File: src/rtl/mux32_arbiter.sv
// Two-requester round-robin arbiter for a shared _mux32-fed 32-bit resource.
// Drives mux select and active-low enable, with a dead turnaround and a hold timeout.
module mux32_arbiter #(
  parameter int MAX_HOLD    = 16,
  parameter int HOLD_W      = 5,
  parameter int TURN_CYCLES = 1
) (
  input  logic clk,
  input  logic rst,
  input  logic req_a,
  input  logic req_b,
  input  logic done,
  output logic gnt_a,
  output logic gnt_b,
  output logic sel,
  output logic mux_en_n,
  output logic busy,
  output logic timeout
);

  typedef enum logic [1:0] {
    IDLE  = 2'd0,
    OWN_A = 2'd1,
    OWN_B = 2'd2,
    TURN  = 2'd3
  } state_t;

  localparam logic [HOLD_W-1:0] HOLD_LAST = HOLD_W'(MAX_HOLD - 1);
  localparam logic [1:0]        TURN_LAST = 2'(TURN_CYCLES - 1);

  state_t            state_q, state_d, arb_state;
  logic [HOLD_W-1:0] hold_cnt_q, hold_cnt_d;
  logic [1:0]        turn_cnt_q, turn_cnt_d;
  logic              last_q, last_d;       // 0 = A owned last, 1 = B owned last
  logic              own_req;

  logic gnt_a_q, gnt_a_d;
  logic gnt_b_q, gnt_b_d;
  logic sel_q, sel_d;
  logic mux_en_n_q, mux_en_n_d;
  logic busy_q, busy_d;
  logic timeout_q, timeout_d;

  // Arbitration decision shared by IDLE and the final TURN cycle.
  always_comb begin
    arb_state = IDLE;
    if (req_a && !req_b) begin
      arb_state = OWN_A;
    end else if (req_b && !req_a) begin
      arb_state = OWN_B;
    end else if (req_a && req_b) begin
      arb_state = last_q ? OWN_A : OWN_B;
    end
  end

  assign own_req = (state_q == OWN_A) ? req_a : req_b;

  always_comb begin
    state_d    = state_q;
    hold_cnt_d = '0;
    turn_cnt_d = turn_cnt_q;
    last_d     = last_q;
    timeout_d  = 1'b0;
    case (state_q)
      IDLE: begin
        state_d = arb_state;
      end
      OWN_A, OWN_B: begin
        if (done || !own_req || (hold_cnt_q == HOLD_LAST)) begin
          state_d    = TURN;
          turn_cnt_d = '0;
          last_d     = (state_q == OWN_B);
          // done and a dropped request both take precedence over expiry
          timeout_d  = !done && own_req;
        end else begin
          hold_cnt_d = hold_cnt_q + 1'b1;
        end
      end
      TURN: begin
        if (turn_cnt_q == TURN_LAST) begin
          state_d = arb_state;
        end else begin
          turn_cnt_d = turn_cnt_q + 2'd1;
        end
      end
      default: begin
        state_d = IDLE;
      end
    endcase
  end

  // Outputs are registered from the next state; sel only moves on entry to an owner.
  always_comb begin
    gnt_a_d    = (state_d == OWN_A);
    gnt_b_d    = (state_d == OWN_B);
    mux_en_n_d = !(gnt_a_d || gnt_b_d);
    busy_d     = (state_d != IDLE);
    sel_d      = sel_q;
    if (gnt_b_d) begin
      sel_d = 1'b1;
    end else if (gnt_a_d) begin
      sel_d = 1'b0;
    end
  end

  always_ff @(posedge clk) begin
    if (rst) begin
      state_q    <= IDLE;
      hold_cnt_q <= '0;
      turn_cnt_q <= '0;
      last_q     <= 1'b1;
      gnt_a_q    <= 1'b0;
      gnt_b_q    <= 1'b0;
      sel_q      <= 1'b0;
      mux_en_n_q <= 1'b1;
      busy_q     <= 1'b0;
      timeout_q  <= 1'b0;
    end else begin
      state_q    <= state_d;
      hold_cnt_q <= hold_cnt_d;
      turn_cnt_q <= turn_cnt_d;
      last_q     <= last_d;
      gnt_a_q    <= gnt_a_d;
      gnt_b_q    <= gnt_b_d;
      sel_q      <= sel_d;
      mux_en_n_q <= mux_en_n_d;
      busy_q     <= busy_d;
      timeout_q  <= timeout_d;
    end
  end

  assign gnt_a    = gnt_a_q;
  assign gnt_b    = gnt_b_q;
  assign sel      = sel_q;
  assign mux_en_n = mux_en_n_q;
  assign busy     = busy_q;
  assign timeout  = timeout_q;

endmodule
File: config.mk
export PLATFORM = asap7
export DESIGN_NAME = mux32_arbiter
export DESIGN_NICKNAME = d
export VERILOG_FILES = /design/src/rtl/mux32_arbiter.sv
export SDC_FILE = /design/constraint.sdc
export NUM_CORES = 1
export LEC_CHECK = 0
export BUFFER_PORTS_ARGS = -buffer_cell BUFx2_ASAP7_75t_R
export CAP_MARGIN = 15
export CORE_ASPECT_RATIO = 1.1
export CORE_MARGIN = 1
export CORE_UTILIZATION = 55
export CORNER = TC
export DETAILED_ROUTE_END_ITERATION = 8
export PLACE_DENSITY = 0.78
export SYNTH_ARGS = -nofsm -noshare
export SYNTH_HDL_FRONTEND = slang
export SYNTH_SLANG_ARGS = --single-unit
File: constraint.sdc
# times in ps, capacitances in fF
create_clock -name clk -period 400 [get_ports clk]
set_input_delay 80 -clock clk [delete_from_list [all_inputs] [get_ports clk]]
set_output_delay 80 -clock clk [all_outputs]
set_load 10 [all_outputs]
# Yosys cells after proc, flatten, opt, wreduce, memory -nomap -nowiden

Cells that the tools add are included.

Output and inout bits: 6
Bits in registers: 16
Input port bits: 5
Logic and storage cells: 57

Add/sub/neg operators: 2
Bitwise gates (word level): 2
Reduce and logical (&&, ||, !) cells: 22
Muxes and demuxes: 13
Equal/unequal tests: 8

Operators with widths:

| kind                  | count |
|---|---|
| $mux W2               | 8 |
| $eq A2 B2 Y1 const B  | 3 |
| $pmux W2 S3           | 1 |
| $reduce_bool A2 Y1    | 3 |
| $reduce_or A3 Y1      | 2 |
| $add A5 B1 Y5 const B | 1 |
| $eq A5 B4 Y1 const B  | 1 |
| $logic_not A1 Y1      | 5 |
| $eq A2 B1 Y1 const B  | 2 |
| $logic_and A1 B1 Y1   | 4 |
| $logic_not A2 Y1      | 2 |
| $ne A2 B2 Y1 const B  | 2 |
| $pmux W2 S2           | 1 |
| $logic_or A1 B1 Y1    | 3 |
| $mux W1               | 3 |
| $reduce_and A3 Y1     | 1 |
| $add A2 B1 Y2 const B | 1 |
| $not A1 Y1            | 2 |
| $reduce_and A2 Y1     | 1 |
| $reduce_or A2 Y1      | 1 |

# Longest topological paths before layout

Gate-level depths: netlist of run 1.

Depth after elaboration: 10
Mapped depth: 7

# Least setup slack after synthesis of run 1

Ideal clock, no wire load.

Path type: register to register
Start: reg hold_cnt_q[0]
End: reg turn_cnt_q[0]
Arrival time: 280.9 ps
Path buffers: 1
Stages on the path, launching flop included: 8
Setup time: 18.9 ps
Slack: 100.3 ps
Clock period less this slack: 299.7 ps
Cells stage by stage: DFFHQNx1 > OR4x1 > OR2x2 > OA211x2 > BUFx6f > AOI21x1 > AND4x1 > OA21x2

Word-level cells in the longest chain between the ends: 4

RTL lines:

| what                        | RTL line | text |
|---|---|---|
| start: declaration          | 32       | `logic [HOLD_W-1:0] hold_cnt_q, hold_cnt_d;` |
| start signal: assignment    | 120      | `hold_cnt_q <= hold_cnt_d;` |
| $eq A5 B4 Y1                | 69       | `if (done \|\| !own_req \|\| (hold_cnt_q == HOLD_LAST)) begin` |
| $logic_or A1 B1 Y1          | 69       |  |
| $ne A2 B2 Y1 (no line)      | n/a      |  |
| $reduce_and A3 Y1 (no line) | n/a      |  |
| end signal: assignment      | 121      | `turn_cnt_q <= turn_cnt_d;` |
| end: declaration            | 33       | `logic [1:0] turn_cnt_q, turn_cnt_d;` |

Every way passes these cells.
A chain may end at the register's enable or synchronous reset.

# Final worst setup path of run 1

Same ends and word-level chain as after synthesis.

==> results.tsv, run 1 <==
stage	metric	value	unit
clock_tree	cts_sinks	16	
die	die_w	6.148	um
worst_setup_path	arrival	336	ps
global_routing	grt_pass1_wl	252	um
route	route.detailed.drc	0	
clock_tree	numCtsBuffers	3	
clock_tree	cts_resized	0	
synthesis	yosysWarnings	1	
sta	max_freq	3285	MHz
flow_run	maxCapViolCount	0	
route	viasPerCell	5.323	
power_and_ir_drop	ir_drop	2113	uV
global_routing	grt_pass1_vias	652	
global_routing	overflow	0	
worst_setup_path	r2r_cells	6	
sta	slew_violations	0	
die	dieArea	40.35	sq um
global_routing	grt_usage	0.05075	
outcome	status	completed	
synthesis	synthTopCellsByArea	DFFHQNx1 45%, OA21x2 7.8%, AND3x1 6.7%	
clock_tree	clockBufferDepth	2	
synthesis	synth_area	10.41	sq um
sta	hold_viol	0	
min_path	holdCritPathClass	in -> reg	
clock_tree	path_clk_slew	26	ps
synthesis	synth_cells	80	
cells_and_area	final_common_cell	DFFHQNx1	
power_and_ir_drop	p_leak	9.785	nW
synthesis	seq_area_frac_synth	0.4482	
placed_design	gp_congestion	0.4890	
sta	final.min_clock_period	304.4	ps
sta	relSlewSlack	0.7921	
clock_tree	holdBufCountCts	0	
cells_and_area	final_area	12.15	sq um
clock_tree	cts_setup_buffers	0	
synthesis	ys_types	20	
placed_design	hpwlAfterDp	116.7	um
route	dr.pass1.iters	2	
worst_setup_path	critPathKind	reg -> reg	
synthesis	synthArstFlopShare	0	
die	core	17.73	sq um
route	dr_total_vias	660	
placed_design	placedInstanceArea	11.93	sq um
power_and_ir_drop	power_density	9186	mW/mm^2
synthesis	avgSynthCellArea	0.1301	sq um
sta	skew	2.696	ps
synthesis	yosysTopAreaCell	DFFHQNx1	
cells_and_area	num-fill-cells	104	
placed_design	post-place-ws	94.60	ps
placed_design	portBuffers	10	
sta	setup_ws	95.56	ps
min_path	whs_path_depth	2	
sta	whs	48.56	ps
route	drt-total-wl	139	um
synthesis	synth_ff_type	DFFHQNx1	
synthesis	synth_nets	85	
clock_tree	htreeDepth	1	
die	rows	16	
worst_setup_path	cp_data_required_time	432	ps
worst_setup_path	r2r-start	hold_cnt_q[0]	
clock_tree	cts_tree	built	
global_routing	grt_max_degree	10	
die	pin_count	11	
route	drt-initial-drc-count	7	
cells_and_area	fin_nets	99	
worst_setup_path	startpoint_type	flip-flop	
route	wire_per_inst	1.121	um
clock_tree	clock_latency	43	ps
cells_and_area	final_core_util	0.6850	
synthesis	ys_seq_elements	16	
clock_tree	cts_root_buffer	BUFx2	
sta	setup_viol	0	
route	ant_nets	0	
min_path	hold_start	rst	
synthesis	yosys.area.top_type_share	0.4482	
sta	finalCritPeriodShare	0.7611	
die	die_h	6.563	um
worst_setup_path	end_kind	flip-flop	
sta	worst_slew_pin_slew	66.52	ps
cells_and_area	final_cell_mix	16 x DFFHQNx1, 14 x INVx1, 13 x BUFx2	
worst_setup_path	critical_path.startpoint	hold_cnt_q[0]	
worst_setup_path	critPathMaxFanout	9	
cells_and_area	drive_gt1_frac	0.3696	
sta	setup_tns	0	ps
cells_and_area	n_antenna_cell	0	
cells_and_area	syn_to_final_growth	16.67	%
die	initial_core_util	0.5872	
sta	rsz0062_at_grt	false	
path summary, 6_finish.rpt:
kind                   endpoint  slack (ps)
setup / recovery  turn_cnt_q[0]          96
hold / removal    turn_cnt_q[1]          49
setup reg to reg  turn_cnt_q[0]          96
hold reg to reg         timeout          54
sequential cells by signal, indices dropped and copies added (netlist names):
name and cells:
sel 1, last_q 1, timeout 1, hold_cnt_q 5
gnt_a 1, mux_en_n 1, turn_cnt_q 2, state_q 2
busy 1, gnt_b 1
worst max-delay path: stages, from the launching register on:
cell and delay, ps:
DFFHQNx1 71, OR4x1 51, OR2x2 27, OA211x2 44
AOI21x1 39, AND4x1 37, OA21x2 23
cells by family after synthesis:
group	after synthesis	synth area share
AND/OR/NAND/NOR	26	0.2213
AO/OA/AOI/OAI	20	0.2129
flip-flops	16	0.4482
buffers and inverters	15	0.07283
XOR/XNOR	2	0.03081
adder cells (fa/ha/maj)	1	0.01401
power by group:
part | internal, mW | total, mW | switching, mW | leakage [nW]
clock network | 0.00781 | 0.0216 | 0.0138 | 0.205
registers | 0.0530 | 0.0565 | 0.00349 | 3.56
logic | 0.0136 | 0.0335 | 0.0198 | 6.02
total | 0.0744 | 0.112 | 0.0371 | 9.79
metrics by stage:
| stage | total power [mW] | cells |
|---|---|---|
| floorplan | 0.08771 | 80 |
| global placement | 0.09191 | 121 |
| detailed placement | 0.09226 | 121 |
| CTS | 0.1118 | 124 |
| global route | 0.1148 | 124 |
| finish | 0.1116 | 124 |
metal layers:
layer,GRT usage,up-vias,wire [um]
M1,-,288,-
M2,0.09425,341,51
M3,0.09872,23,67
M4,0.02974,8,13
M5,0.02729,0,7
M6,0,0,0
M7,0,-,0
cells in the mapped netlist, drive strengths merged, types with 2 or more instances:
| cell | instances |
|---|---|
| DFFHQN | 16 |
| INV | 14 |
| AND3 | 8 |
| OA21 | 8 |
| AND2 | 7 |
| AOI21 | 4 |
| NOR2 | 3 |
| OAI21 | 3 |
| OR3 | 3 |
| AO21 | 2 |
| NAND2 | 2 |
| OA211 | 2 |
final cells by class:
type                    count  area, sq um  share of cell area
clock buffers               3       0.2187             0.01801
inverters                  14       0.6124             0.05042
multi-input cells          49        4.986              0.4106
well taps                  32       0.9331             0.07683
flip-flops and latches     16        4.666              0.3842
repair buffers             10       0.7290             0.06002
(Power assumes the default switching activity.)
==> run 2: changes to the inputs <==
CORE_UTILIZATION = 49   (was 55)
PLACE_DENSITY = 0.74   (was 0.78)
clock period = 275 ps   (was 400 ps; I/O delays follow)
==> run 2 against run 1 <==
Against the previous run:
- cell count grew 9.7%
- core utilization shrank 2.3 points
- first-iteration DRC count grew 43%
- total power grew 58%
- register-to-register slack lost 84 ps
- sequential power grew 44%
- global-route usage shrank 0.18 points
- worst setup slack lost 84 ps
- critical path type unchanged
- non-clock buffer count grew 9
- count of clock-buffer cells in the layout grew 1
- via count grew 8.8%
- fmax grew 16%
==> results.tsv, run 2 (synthesis gave the netlist of run 1 again) <==
stage	metric	value	unit
clock_tree	htreeDepth	1	
route	drt-total-wl	149	um
sta	final.min_clock_period	263.4	ps
sta	rsz0062_at_grt	false	
clock_tree	cts_tree	built	
worst_setup_path	crit_chain	OR4x1 -> OR2x2 -> OA211x2 -> AOI21x1 -> BUFx3 -> AND3x1 -> AOI211x1	
die	initial_core_util	0.5250	
route	viasPerCell	5.279	
placed_design	portBuffers	10	
power_and_ir_drop	power_density	13460	mW/mm^2
die	dieArea	43.69	sq um
route	wl_m2	56	um
worst_setup_path	ff2ff_setup_slack	12	ps
route	dr_wl_m4	11	um
die	pin_count	11	
outcome	status	completed	
sta	skew	3.587	ps
cells_and_area	fin_nets	108	
sta	worst_slew_pin_slew	62.22	ps
clock_tree	cts_root_buffer	BUFx2	
route	dr_wl_m3	69	um
die	die_h	6.833	um
placed_design	post-place-ws	10.31	ps
worst_setup_path	critPathMaxFanout	6	
worst_setup_path	startpoint_type	flip-flop	
worst_setup_path	arrival	304	ps
placed_design	hpwlAfterDp	117.7	um
placed_design	gp_congestion	0.4897	
worst_setup_path	critPathKind	reg -> reg	
cells_and_area	drive_gt1_frac	0.4412	
clock_tree	clockBufferDepth	2	
route	wire_per_inst	1.096	um
die	rows	17	
clock_tree	cts_sinks	16	
power_and_ir_drop	p_total	0.1766	mW
cells_and_area	syn_to_final_growth	26.05	%
sta	slew_violations	0	
route	drt-initial-drc-count	10	
route	dr.pass1.iters	2	
cells_and_area	top_regs	hold_cnt_q (5), state_q (2), turn_cnt_q (2)	
global_routing	grt_pass1_wl	262	um
clock_tree	clock_latency	44	ps
sta	hold_viol	0	
power_and_ir_drop	ir_drop	4835	uV
sta	setup_viol	0	
cells_and_area	regMostFlops	hold_cnt_q	
min_path	holdCritPathClass	in -> reg	
route	route.detailed.drc	0	
worst_setup_path	r2r-start	hold_cnt_q[0]	
die	core	19.83	sq um
sta	max_freq	3796	MHz
min_path	hold_start	rst	
worst_setup_path	r2r_cells	7	
clock_tree	path_clk_slew	30	ps
clock_tree	numCtsBuffers	3	
cells_and_area	num-fill-cells	108	
cells_and_area	final_cell_mix	16 x DFFHQNx1, 14 x INVx1, 13 x BUFx2	
sta	setup_ws	11.55	ps
route	ant_nets	0	
die	die_w	6.394	um
sta	finalCritPeriodShare	0.9580	
power_and_ir_drop	p_leak	11.36	nW
worst_setup_path	cp_data_required_time	316	ps
global_routing	overflow	0	
flow_run	maxCapViolCount	0	
sta	whs	22.15	ps
min_path	whs_path_depth	2	
worst_setup_path	cp_slowest_cell	DFFHQNx1	
min_path	hold_end	turn_cnt_q[1]	
global_routing	grt_pass1_vias	708	
global_routing	grt_usage	0.04899	
worst_setup_path	cpPeakStageDelay	57	ps
cells_and_area	largest_reg_flops	5	
worst_setup_path	r2r-end	turn_cnt_q[1]	
worst_setup_path	end_kind	flip-flop	
cells_and_area	final_common_cell	DFFHQNx1	
global_routing	grt_max_degree	10	
cells_and_area	n_antenna_cell	0	
route	dr_total_vias	718	
sta	relSlewSlack	0.8056	
==> run 2: cell types whose count changed in the layout (fill, tap and decap cells not counted), sizes merged <==
| cell | delta |
|---|---|
| BUF | +10 |
==> run 2: how the worst max path moves through the flow <==
stage	slack [ps]	end	depth (start not counted)	from
after floorplan	-25	turn_cnt_q[0]	7	hold_cnt_q[0]
after global placement	13	sel	7	state_q[1]
after detailed placement	10	turn_cnt_q[0]	6	hold_cnt_q[3]
after CTS	5	turn_cnt_q[1]	7	hold_cnt_q[3]
after global routing	2	turn_cnt_q[1]	7	hold_cnt_q[0]
final	12	turn_cnt_q[1]	7	hold_cnt_q[0]
==> run 2: timing repair <==
action	4_1_cts	5_1_grt
hold buffers	0	0
endpoints found under the setup margin	0	2
setup buffers	0	2
resized for setup	0	0
==> run 2: layer usage <==
| metal | share of wire | vias to the layer above | track usage |
|---|---|---|---|
| M1 | - | 307 | - |
| M4 | 0.074 | 14 | 0.01907 |
| M2 | 0.38 | 361 | 0.09601 |
| M3 | 0.46 | 36 | 0.09189 |
| M5 | 0.067 | 0 | 0.03560 |
| M7 | 0 | - | 0 |
| M6 | 0 | 0 | 0 |
==> run 2: metrics by stage <==
step                cell area, sq um  setup TNS [ps]  cells  utilization
floorplan                      10.42          -55.44     80            -
global placement               12.61               0    130       0.6360
detailed placement             12.61               0    130       0.6360
CTS                            12.95               0    134       0.6529
global route                   13.12               0    136       0.6618
finish                         13.12               0    136       0.6618
==> run 2: final cells by class <==
class                   count  area, sq um  share of cell area
multi-input cells          49        5.001              0.3811
well taps                  34       0.9914             0.07556
flip-flops and latches     16        4.666              0.3556
clock buffers               4       0.3353             0.02556
repair buffers             19        1.516              0.1156
inverters                  14       0.6124             0.04667
==> run 2: worst max-delay path, delay by kind of cell, from the launching register on <==
family	cells	cell delay (ps)
buffers and inverters	1	29
DFF	1	57
and+or+nand+nor	3	95
AOI/OAI and AO/OA	3	78
==> run 2: power by group <==
part           internal [mW]  leakage (nW)  switching (mW)
Sequential            0.0771          3.56         0.00405
Combinational         0.0245          7.46          0.0312
Clock                 0.0179         0.341          0.0218
Total                  0.119          11.4          0.0571
